### src/rtl/pendulum_pkg.sv
// pendulum_pkg: shared types and default constants for the force PWM driver
package pendulum_pkg;
    typedef logic signed [15:0] force_t;
    typedef enum logic [1:0] {IDLE, RUN, DEAD, FAULT} state_t;
    localparam int DEF_CNT_W        = 10;
    localparam int DEF_PERIOD       = 1024;
    localparam int DEF_DUTY_SHIFT   = 5;
    localparam int DEF_DEADBAND     = 64;
    localparam int DEF_DEADTIME     = 16;
    localparam int DEF_WDOG_PERIODS = 4;
endpackage

### src/rtl/force_to_duty.sv
// force_to_duty: signed force command to PWM duty, direction and zero flag
module force_to_duty
    import pendulum_pkg::*;
#(
    parameter int CNT_W      = DEF_CNT_W,
    parameter int PERIOD     = DEF_PERIOD,
    parameter int DUTY_SHIFT = DEF_DUTY_SHIFT,
    parameter int DEADBAND   = DEF_DEADBAND
) (
    input  force_t           force_in,
    output logic [CNT_W-1:0] duty,
    output logic             dir,
    output logic             zero
);
    logic [16:0] mag;
    logic [16:0] mag_sat;
    logic [16:0] steps;
    // abs with -32768 pinned to full scale, then deadband, shift and clamp to the period
    always_comb begin
        mag     = force_in[15] ? 17'd0 - {force_in[15], force_in} : {1'b0, force_in};
        mag_sat = (mag > 17'd32767) ? 17'd32767 : mag;
        steps   = mag_sat >> DUTY_SHIFT;
        zero    = mag_sat < 17'(DEADBAND);
        dir     = force_in[15];
        duty    = zero ? '0 : ((steps > 17'(PERIOD - 1)) ? CNT_W'(PERIOD - 1) : steps[CNT_W-1:0]);
    end
endmodule

### src/rtl/force_pwm_driver.sv
// force_pwm_driver: force command to H-bridge PWM with deadband, dead time and command watchdog
module force_pwm_driver
    import pendulum_pkg::*;
#(
    parameter int CNT_W        = DEF_CNT_W,
    parameter int PERIOD       = DEF_PERIOD,
    parameter int DUTY_SHIFT   = DEF_DUTY_SHIFT,
    parameter int DEADBAND     = DEF_DEADBAND,
    parameter int DEADTIME     = DEF_DEADTIME,
    parameter int WDOG_PERIODS = DEF_WDOG_PERIODS
) (
    input  logic               clk,
    input  logic               rst_n,
    input  logic signed [15:0] force_in,
    input  logic               force_valid,
    output logic               pwm_a,
    output logic               pwm_b,
    output logic               dir,
    output logic [CNT_W-1:0]   duty_applied,
    output logic               period_start,
    output logic               wdog_fault
);
    localparam int WD_W = $clog2(WDOG_PERIODS + 1);

    logic [CNT_W-1:0] cnt_q, cnt_d, duty_applied_q, duty_applied_d, new_duty;
    logic [WD_W-1:0]  wd_cnt_q, wd_cnt_d;
    force_t           pend_q, pend_d, load_force;
    state_t           state_q, state_d;
    logic             started_q, pend_new_q, pend_new_d, dir_q, dir_d;
    logic             pwm_a_q, pwm_a_d, pwm_b_q, pwm_b_d, period_start_q, period_start_d;
    logic             wdog_fault_q, wdog_fault_d, new_dir, new_zero, bnd, load, flip, on;

    // a strobe on the boundary cycle bypasses the pending register straight into the load
    assign load_force = force_valid ? force_in : pend_q;

    force_to_duty #(
        .CNT_W     (CNT_W),
        .PERIOD    (PERIOD),
        .DUTY_SHIFT(DUTY_SHIFT),
        .DEADBAND  (DEADBAND)
    ) u_ftd (
        .force_in(load_force),
        .duty    (new_duty),
        .dir     (new_dir),
        .zero    (new_zero)
    );

    // next counter, capture, watchdog and boundary load; outputs decoded from the next state
    always_comb begin
        bnd            = started_q && (cnt_q == CNT_W'(PERIOD - 1));
        cnt_d          = (!started_q || bnd) ? '0 : cnt_q + CNT_W'(1);
        load           = bnd && (force_valid || pend_new_q);
        flip           = !new_zero && (new_dir != dir_q);
        pend_d         = force_valid ? force_in : pend_q;
        pend_new_d     = !bnd && (force_valid || pend_new_q);
        wd_cnt_d       = force_valid ? '0 : wd_cnt_q;
        wdog_fault_d   = wdog_fault_q && !force_valid;
        state_d        = state_q;
        duty_applied_d = duty_applied_q;
        dir_d          = dir_q;
        if (load) begin
            duty_applied_d = new_duty;
            dir_d          = new_zero ? dir_q : new_dir;
            state_d        = (state_q == IDLE || !flip) ? RUN : DEAD;
        end else if (bnd && (state_q == RUN || state_q == DEAD)) begin
            wd_cnt_d     = wd_cnt_q + WD_W'(1);
            wdog_fault_d = wd_cnt_d == WD_W'(WDOG_PERIODS);
            state_d      = wdog_fault_d ? FAULT : RUN;
        end
        on             = (state_d == RUN || (state_d == DEAD && cnt_d >= CNT_W'(DEADTIME)))
                         && (cnt_d < duty_applied_d);
        pwm_a_d        = on && !dir_d;
        pwm_b_d        = on && dir_d;
        period_start_d = cnt_d == '0;
    end

    // state registers; reset drops the gates at once and restarts the frame at cnt 0
    always_ff @(posedge clk or negedge rst_n) begin
        if (!rst_n) begin
            cnt_q          <= '0;
            started_q      <= 1'b0;
            pend_q         <= '0;
            pend_new_q     <= 1'b0;
            wd_cnt_q       <= '0;
            state_q        <= IDLE;
            duty_applied_q <= '0;
            dir_q          <= 1'b0;
            wdog_fault_q   <= 1'b0;
            pwm_a_q        <= 1'b0;
            pwm_b_q        <= 1'b0;
            period_start_q <= 1'b0;
        end else begin
            cnt_q          <= cnt_d;
            started_q      <= 1'b1;
            pend_q         <= pend_d;
            pend_new_q     <= pend_new_d;
            wd_cnt_q       <= wd_cnt_d;
            state_q        <= state_d;
            duty_applied_q <= duty_applied_d;
            dir_q          <= dir_d;
            wdog_fault_q   <= wdog_fault_d;
            pwm_a_q        <= pwm_a_d;
            pwm_b_q        <= pwm_b_d;
            period_start_q <= period_start_d;
        end
    end

    assign pwm_a        = pwm_a_q;
    assign pwm_b        = pwm_b_q;
    assign dir          = dir_q;
    assign duty_applied = duty_applied_q;
    assign period_start = period_start_q;
    assign wdog_fault   = wdog_fault_q;
endmodule

### config.mk
export PLATFORM = asap7
export DESIGN_NAME = force_pwm_driver
export DESIGN_NICKNAME = d
export VERILOG_FILES = /design/src/rtl/pendulum_pkg.sv /design/src/rtl/force_to_duty.sv /design/src/rtl/force_pwm_driver.sv
export SDC_FILE = /design/constraint.sdc
export NUM_CORES = 1
export LEC_CHECK = 0
export ABC_AREA = 1
export BUFFER_PORTS_ARGS = -buffer_cell BUFx2_ASAP7_75t_R
export CAP_MARGIN = 10
export CORE_MARGIN = 1.2
export CORE_UTILIZATION = 35
export CORNER = TC
export CTS_BUF_LIST = BUFx4_ASAP7_75t_R BUFx8_ASAP7_75t_R
export DETAILED_ROUTE_END_ITERATION = 10
export GPL_ROUTABILITY_DRIVEN = 0
export PLACE_DENSITY = 0.62
export SYNTH_ARGS = -nofsm -noshare
export SYNTH_HDL_FRONTEND = slang
export SYNTH_SLANG_ARGS = --single-unit
### constraint.sdc
# times in ps, capacitances in fF
create_clock -name clk -period 840 [get_ports clk]
set_input_delay 84 -clock clk [delete_from_list [all_inputs] [get_ports clk]]
set_output_delay 84 -clock clk [all_outputs]
set_load 2 [all_outputs]
==> flow_metrics.tcl, run 1 <==
set metrics [dict create \
    worstSkewPairLatency_ps 62 \
    final_core_util_pct 40.95 \
    drt_first_pass_iters 3 \
    switching_share_pct 41.90 \
    hpwl_um 761.3 \
    cp_data_arrival_time_ps 563 \
    p_per_area_nw_per_um2 2417 \
    grt_pass1_wl_mm 1.539 \
    finalSetupViolations 0 \
    synth.distinct_cells 28 \
    cts_root_buf "BUFx4" \
    wl_um 935 \
    min_path_type "input port to flop" \
    num_rows 44 \
    post_route_cells_drive_above_1_share_pct 17.24 \
    fin_setup_tns_ps 0 \
    port_buffers 33 \
    cts_resized 0 \
    rr_worst_depth 14 \
    die_x_um 14.63 \
    pre_cts_ws_ps 252.2 \
    cts.reportedPaths.clkPinSlew_ps 29 \
    grt_start_max_net_pins 49 \
    grt.total_usage_pct 5.583 \
    initialDrtViolationCount 40 \
    finalHoldViolCount 0 \
    maxSlewViolCount 0 \
    drv_cap 0 \
    multi_input_area_um2 29.79 \
    avgSynthCellArea_um2 0.1274 \
    fin_crit_sh_pct 61.77 \
    combinationalPowerShare_pct 34.5 \
    finalNetCount 511 \
    finalPower_mw 0.1428 \
    ys_ff_latch 48 \
    ys_seq_area_share_pct 34.74 \
    yosysWarnings 1 \
    fmax_mhz 1927 \
    drcViolationCount 0 \
    coreArea_um2 144.3 \
    placedInstanceArea_um2 58.32 \
    cts_setup_buffers 0 \
    overflow 0 \
    ios 34 \
    viasPerCell 5.880 \
    dr_wl_m3_um 456 \
    cts_tree "done" \
    p_switching_mw 0.05985 \
    drt-m2-wl_um 393 \
    layout_common_cells "69 x INVx1, 68 x NOR2x1, 60 x NAND2x1, 49 x TIEHIx1, 48 x DFFASRHQNx1" \
    layout_commonest_cell "INVx1" \
    syn_inst 411 \
    ant_nets 0 \
    pwr-share-clk_pct 26.4 \
    critPathLaunchType "input port" \
    wl_m4_um 48 \
    numCtsBuffers 5 \
    skew_ps 5.636 \
    ir_worst_vdd_mv 0.8385 \
    cp.required_ps 884 \
    tightestPinTransition_ps 220.0 \
    start_util_pct 36.28 \
    die_h_um 14.63 \
    highest_layer "M5" \
    htree_levels 2 \
    setup_slack_ps 321.1 \
    status "finished, final reports clean" \
    slew_headroom_pct 31.24 \
    min_path_cells 3 \
    power.leakage_nw 37.01 \
    regArea_um2 18.20 \
    clock_path_buffers 2 \
    post_drt_wl_per_cell_um 1.609 \
    seqPwrFrac_pct 39.1 \
    cp-end-kind "flop" \
    cts_sinks 48 \
    syn_area_um2 52.37 \
    vias 3416 \
    grt_setup_unrepaired "false" \
    final_area_um2 59.11 \
    crit_type "input port to flop" \
    fillers 764 \
    finalCriticalPeriod_ps 518.9 \
    cp_max_fo 29 \
    grt_pass1_vias 3301 \
    cts_hold_buf 0 \
    n_antenna_cell 0 \
    p_int_mw 0.08295 \
    die-area_um2 214.1 \
    area_growth_pct 12.86 \
]
## stage by stage
stage	instances	hold slack (ps)
finish	581	44.33
global route	581	44.30
CTS	581	44.02
detailed placement	573	58.28
global placement	573	58.01
floorplan	459	55.82
## path summary, 6_finish.rpt
| kind | slack [ps] | endpoint | startpoint |
|---|---|---|---|
| worst max register to register | 324 | pwm_b$_DFF_PN0_ | cnt_q[0]$_DFF_PN0_ |
| max in group asynchronous | 735 | cnt_q[8]$_DFF_PN0_ | rst_n |
| worst min register to register | 57 | pend_q[14]$_DFF_PN0_ | pend_q[14]$_DFF_PN0_ |
| worst max-delay path | 321 | pwm_b$_DFF_PN0_ | force_valid |
| worst min-delay path | 44 | pend_q[14]$_DFF_PN0_ | force_in[14] |
| min in group asynchronous | 65 | pend_q[9]$_DFF_PN0_ | rst_n |
## power by group through the flow
stage	Clock (mW)	Sequential (mW)	Combinational [mW]
6_report	0.0377	0.0559	0.0493
4_1_cts	0.0385	0.0559	0.0498
2_1_floorplan	0	0.0571	0.0417
3_3_place_gp	0	0.0575	0.0494
3_5_place_dp	0	0.0575	0.0496
5_1_grt	0.0404	0.0561	0.0523
## registers in the layout, summed over array words and instances, names as in the netlist
register,count
cnt_q,10
dir,1
duty_applied,10
pend_new_q,1
pend_q,16
period_start,1
pwm_a,1
pwm_b,1
started_q,1
state_q,2
wd_cnt_q,3
wdog_fault,1
## worst max-delay path: stages
cell and delay (ps):
BUFx2 69, NOR2x1 37, AOI21x1 64, NOR2x1 24, INVx1 21, NOR2x1 27, INVx1 17, OAI21x1 21
INVx1 33, OAI21x1 32, NAND3x1 23, AOI21x1 15, NAND2x1 21, INVx1 14, AOI21x1 14, NAND2x1 17
NOR3x1 13
## metal layers
layer / vias up / GRT usage, %
M7: - / 0
M6: 0 / 0
M5: 0 / 1.838
M4: 24 / 1.279
M3: 108 / 11.22
M2: 1900 / 12.83
M1: 1384 / -
## layout make-up
class,count,area share (%)
clock buffers,5,0.8633
clock inverters,3,0.4687
inverters,71,5.303
multi-input cells,283,50.39
flip-flops and latches,48,30.78
well taps,88,4.341
tie cells,49,3.626
repair buffers,34,4.218
## cell families after synthesis
| logic type | count (synthesis) | share of synthesized area (%) |
|---|---|---|
| buffers and inverters | 79 | 8.296 |
| adders and majority gates | 1 | 0.2506 |
| AOI/OAI and AO/OA | 82 | 17.96 |
| and+or+nand+nor | 186 | 34.35 |
| other | 1 | 0.08352 |
| xor gates and xnor gates | 14 | 4.315 |
| DFF | 48 | 34.74 |
## synth_stat cells
master,number,area [um^2]
INVx1,69,3.018
NOR2x1,68,5.949
NAND2x1,60,5.249
DFFASRHQNx1,48,18.20
OAI21x1,43,5.016
AOI21x1,29,3.383
AND2x2,19,1.662
XOR2x2,13,2.085
NAND3x1,12,1.925
AND3x1,8,0.6998
NOR3x1,8,1.283
AO21x1,6,0.5249
OR3x1,5,0.4374
NOR2x2,3,0.4374
OA21x2,3,0.3062
BUFx12f,2,0.5249
BUFx4f,2,0.2333
BUFx6f,2,0.2916
INVx2,2,0.1166
AND5x1,1,0.1166
AOI211x1,1,0.1750
BUFx2,1,0.07290
BUFx3,1,0.08748
MAJx2,1,0.1312
NAND2x2,1,0.1458
OR2x2,1,0.08748
TIEHIx1,1,0.04374
XOR2x1,1,0.1750
Power figures use the tool's default switching activity.
==> run 2, diff against run 1 <==
==> constraint.sdc (replaced) <==
# times in ps, capacitances in fF
create_clock -name clk -period 495 [get_ports clk]
set_input_delay 49.5 -clock clk [delete_from_list [all_inputs] [get_ports clk]]
set_output_delay 49.5 -clock clk [all_outputs]
set_load 2 [all_outputs]
==> flow_metrics.tcl, run 2 (synthesis gave the netlist of run 1 again) <==
set metrics [dict create \
    worstSkewPairLatency_ps 59 \
    pre_cts_ws_ps 26.96 \
    ant_nets 0 \
    drt-m2-wl_um 401 \
    final_cells 587 \
    n_antenna_cell 0 \
    finalCriticalPeriod_ps 460.7 \
    grt_setup_unrepaired "false" \
    wl_um 946 \
    largest_reg_flops 16 \
    drv_cap 0 \
    placed_cells 579 \
    post_route_cells_drive_above_1_share_pct 18.24 \
    hpwl_um 787.3 \
    layout_commonest_cell "INVx1" \
    fin_crit_sh_pct 93.07 \
    fin_setup_tns_ps 0 \
    port_buffers 33 \
    grt_pass1_wl_mm 1.569 \
    reg2reg_from "cnt_q[3]$_DFF_PN0_" \
    ir_worst_vdd_mv 1.134 \
    regMostFlops "pend_q" \
    cts_root_buf "BUFx4" \
    die_x_um 14.63 \
    power.leakage_nw 38.17 \
    min_path_cells 3 \
    die_h_um 14.63 \
    num_rows 44 \
    htree_levels 2 \
    start_util_pct 36.28 \
    wl_m4_um 40 \
    finalSetupViolations 0 \
    cts_tree "done" \
    overflow 0 \
    skew_ps 4.490 \
    min_from "force_in[14]" \
    r2r_slack_ps 34 \
    p_per_area_nw_per_um2 4156 \
    dr_wl_m3_um 467 \
    drcViolationCount 0 \
    coreArea_um2 144.3 \
    viasPerCell 5.688 \
    clock_path_buffers 2 \
    post_drt_wl_per_cell_um 1.612 \
    fillers 786 \
    cts_hold_buf 0 \
    layout_common_cells "69 x INVx1, 68 x NOR2x1, 60 x NAND2x1, 49 x TIEHIx1, 48 x DFFASRHQNx1" \
    cts_setup_buffers 0 \
    status "finished, final reports clean" \
    crit_type "flop to flop" \
    drt_first_pass_iters 4 \
    highest_layer "M5" \
    maxSlewViolCount 0 \
    grt_pass1_vias 3313 \
    whs_endpoint "pend_q[14]$_DFF_PN0_" \
    critPathLaunchType "flop" \
    cts_sinks 48 \
    finalHoldViolCount 0 \
    reg2reg_to "pwm_b$_DFF_PN0_" \
    initialDrtViolationCount 52 \
    min_path_type "input port to flop" \
    fmax_mhz 2171 \
    setup_slack_ps 34.28 \
    ios 34 \
    cp_max_fo 8 \
    tightestPinTransition_ps 221.9 \
    cp_data_arrival_time_ps 501 \
    cts_resized 0 \
    grt.total_usage_pct 5.693 \
    cp-end-kind "flop" \
    rr_worst_depth 16 \
    vias 3339 \
    area_growth_pct 14.17 \
    grt_start_max_net_pins 49 \
    slew_headroom_pct 30.65 \
    cp.required_ps 535 \
    die-area_um2 214.1 \
    numCtsBuffers 5 \
    cts.reportedPaths.clkPinSlew_ps 28 \
    finalNetCount 517 \
]
[run 2: cell count changes in the layout (fill, tap and decap cells not counted), sizes merged]
| cell | delta |
|---|---|
| BUF | +9 |
| INV | -3 |
[run 2: worst max-delay path by stage]
stage / startpoint / to / slack [ps]
2_1_floorplan: cnt_q[0]$_DFF_PN0_ / pwm_a$_DFF_PN0_ / 74
3_3_place_gp: force_valid / pwm_a$_DFF_PN0_ / 31
3_5_place_dp: force_valid / pwm_b$_DFF_PN0_ / 27
4_1_cts: cnt_q[3]$_DFF_PN0_ / pwm_b$_DFF_PN0_ / 34
5_1_grt: cnt_q[3]$_DFF_PN0_ / pwm_b$_DFF_PN0_ / 11
6_report: cnt_q[3]$_DFF_PN0_ / pwm_b$_DFF_PN0_ / 34
[run 2: per-stage QoR]
stage                     instance area [um^2]  hold WS (ps)  utilization [%]  power (mW)
after floorplan                          54.47         28.34                -      0.1677
after global placement                   58.90         57.36            40.81      0.1824
after detailed placement                 58.90         57.82            40.81      0.1828
after CTS                                59.79         11.30            41.42      0.2507
after global routing                     59.79         11.47            41.42      0.2580
final                                    59.79         11.04            41.42      0.2485
[run 2: final cells by class]
type / count / area (um^2) / share of cell area (%)
clock buffers: 8 / 0.8894 / 1.487
inverters: 71 / 3.135 / 5.243
multi-input cells: 283 / 29.79 / 49.82
flip-flops and latches: 48 / 18.20 / 30.43
well taps: 88 / 2.566 / 4.292
tie cells: 49 / 2.143 / 3.584
repair buffers: 40 / 3.076 / 5.145
[run 2: where the power goes]
part / internal, mW / switching, mW
combinational: 0.0297 / 0.0550
clock: 0.0322 / 0.0366
sequential: 0.0902 / 0.00482
[run 2: layer usage]
metal  vias to the layer above  global-route usage (%)
M3                          97                   11.65
M6                           0                       0
M7                           -                       0
M5                           0                   1.799
M1                        1395                       -
M2                        1820                   13.01
M4                          27                   1.187
[run 2: worst max-delay path, stage by stage (launching register included)]
cell and delay (ps):
DFFASRHQNx1 72, NOR2x1 21, NAND2x1 24, NOR3x1 30
NAND3x1 33, NOR3x1 49, INVx2 46, NAND2x1 19
OAI21x1 16, XOR2x2 35, INVx1 11, NOR2x1 12
NAND2x1 15, NOR2x1 14, NAND2x1 13, NAND2x1 16
NOR3x1 13
==> run 3, diff against run 2 <==
==> constraint.sdc (replaced) <==
# times in ps, capacitances in fF
create_clock -name clk -period 495 [get_ports clk]
set_input_delay 99 -clock clk [delete_from_list [all_inputs] [get_ports clk]]
set_output_delay 99 -clock clk [all_outputs]
set_load 2 [all_outputs]
==> flow_metrics.tcl, run 3 (synthesis gave the netlist of run 1 again) <==
set metrics [dict create \
    initialDrtViolationCount 41 \
    grt_pass1_wl_mm 1.618 \
    hpwl_um 810.7 \
    wl_um 969 \
    ant_nets 0 \
    n_antenna_cell 0 \
    finalCriticalPeriod_ps 454.6 \
    fmax_mhz 2200 \
    min_path_type "input port to flop" \
    timing.hold.ws_ps 57.74 \
    die_h_um 14.63 \
    finalSetupViolations 0 \
    viasPerCell 5.845 \
    cts_resized 0 \
    post_route_cells_drive_above_1_share_pct 23.02 \
    vias 3612 \
    switching_share_pct 39.75 \
    num_rows 44 \
    fin_crit_sh_pct 91.83 \
    grt.total_usage_pct 5.916 \
    grt_pass1_vias 3482 \
    p_switching_mw 0.1014 \
    highest_layer "M5" \
    die-area_um2 214.1 \
    cp-end-kind "flop" \
    layout_common_cells "69 x INVx1, 68 x NOR2x1, 60 x NAND2x1, 49 x TIEHIx1, 48 x DFFASRHQNx1" \
    maxSlewViolCount 0 \
    min_path_cells 3 \
    regMostFlops "pend_q" \
    cp.required_ps 552 \
    tightestPinTransition_ps 221.5 \
    grt_start_max_net_pins 49 \
    cts_sinks 48 \
    layout_commonest_cell "INVx1" \
    cts.reportedPaths.clkPinSlew_ps 29 \
    coreArea_um2 144.3 \
    ir_worst_vdd_mv 1.149 \
    finalNetCount 548 \
    numCtsBuffers 5 \
    grt_setup_unrepaired "false" \
    power.leakage_nw 42.83 \
    p_per_area_nw_per_um2 4068 \
    pwr-share-clk_pct 26.4 \
    ios 34 \
    cp_data_arrival_time_ps 511 \
    seqPwrFrac_pct 37.2 \
    overflow 0 \
    p_int_mw 0.1537 \
    setup_slack_ps 40.44 \
    largest_reg_flops 16 \
    drt-m2-wl_um 392 \
    start_util_pct 36.28 \
    finalHoldViolCount 0 \
    skew_ps 4.069 \
    rr_worst_depth 17 \
    die_x_um 14.63 \
    area_growth_pct 19.74 \
    htree_levels 2 \
    pre_cts_ws_ps -0.6228 \
    worstSkewPairLatency_ps 61 \
    drt_first_pass_iters 4 \
    port_buffers 33 \
    cts_root_buf "BUFx4" \
    dr_wl_m3_um 479 \
    cts_setup_buffers 0 \
    wl_m4_um 59 \
    drcViolationCount 0 \
    combinationalPowerShare_pct 36.4 \
    cts_tree "done" \
    critPathLaunchType "flop" \
    cts_hold_buf 0 \
    slew_headroom_pct 30.78 \
    crit_type "flop to flop" \
    cp_max_fo 5 \
    drv_cap 0 \
    status "finished, final reports clean" \
    clock_path_buffers 2 \
    post_drt_wl_per_cell_um 1.568 \
]
## run 3: cell count changes in the layout (fill, tap and decap cells not counted), sizes merged
cell,previous run,this run
INV,71,73
BUF,48,77
## run 3: final cells by class
cell class / instances / area [um^2]
inverter: 71 / 3.135
clock inverter: 2 / 0.1750
tap: 88 / 2.566
multi-input combinational: 283 / 29.79
timing repair buffer: 71 / 6.022
sequential: 48 / 18.20
clock buffer: 6 / 0.6853
fill: 725 / 81.63
tie: 49 / 2.143
## run 3: worst paths after layout
| kind | start | end | slack (ps) |
|---|---|---|---|
| hold / removal | force_in[11] | pend_q[11]$_DFF_PN0_ | 58 |
| setup reg to reg | cnt_q[3]$_DFF_PN0_ | pwm_a$_DFF_PN0_ | 40 |
| hold reg to reg | pend_q[11]$_DFF_PN0_ | pend_q[11]$_DFF_PN0_ | 59 |
| max in group asynchronous | rst_n | duty_applied[3]$_DFF_PN0_ | 372 |
| setup / recovery | cnt_q[3]$_DFF_PN0_ | pwm_a$_DFF_PN0_ | 40 |
| min in group asynchronous | rst_n | pend_q[0]$_DFF_PN0_ | 79 |
## run 3: routing by layer
metal	up-vias	global-route usage [%]
M3	133	11.82
M2	1996	13.50
M4	25	1.539
M5	0	1.973
M1	1458	-
M7	-	0
M6	0	0
## run 3: worst max-delay path, cell delays in order, from the launching register on
cell and delay, ps:
DFFASRHQNx1 72, NOR2x1 21, NAND2x1 24, NOR3x1 30, NAND3x1 33, NOR2x1 35
NOR2x1 33, OAI21x1 25, INVx1 25, AOI21x1 18, INVx1 20, OAI21x1 15
NOR2x1 14, NAND2x1 15, INVx1 14, AOI21x1 13, NAND2x1 23, NOR3x1 15
## run 3: per-stage QoR
step                      total power [mW]  instances  setup TNS (ps)  area [um^2]  util, %
after floorplan                     0.1677        459               0        54.47        -
after global placement              0.1904        610               0        61.85    42.85
after detailed placement            0.1908        610         -0.6228        61.85    42.85
after CTS                           0.2582        618               0        62.71    43.44
after global routing                0.2663        618               0        62.71    43.44
final                               0.2551        618               0        62.71    43.44
## run 3: power by group through the flow
stage,Sequential (mW),Combinational (mW),Clock (mW)
5_1_grt,0.0953,0.0982,0.0728
3_3_place_gp,0.0975,0.0929,0
2_1_floorplan,0.0969,0.0708,0
6_report,0.0949,0.0928,0.0674
3_5_place_dp,0.0976,0.0933,0
4_1_cts,0.0949,0.0936,0.0697
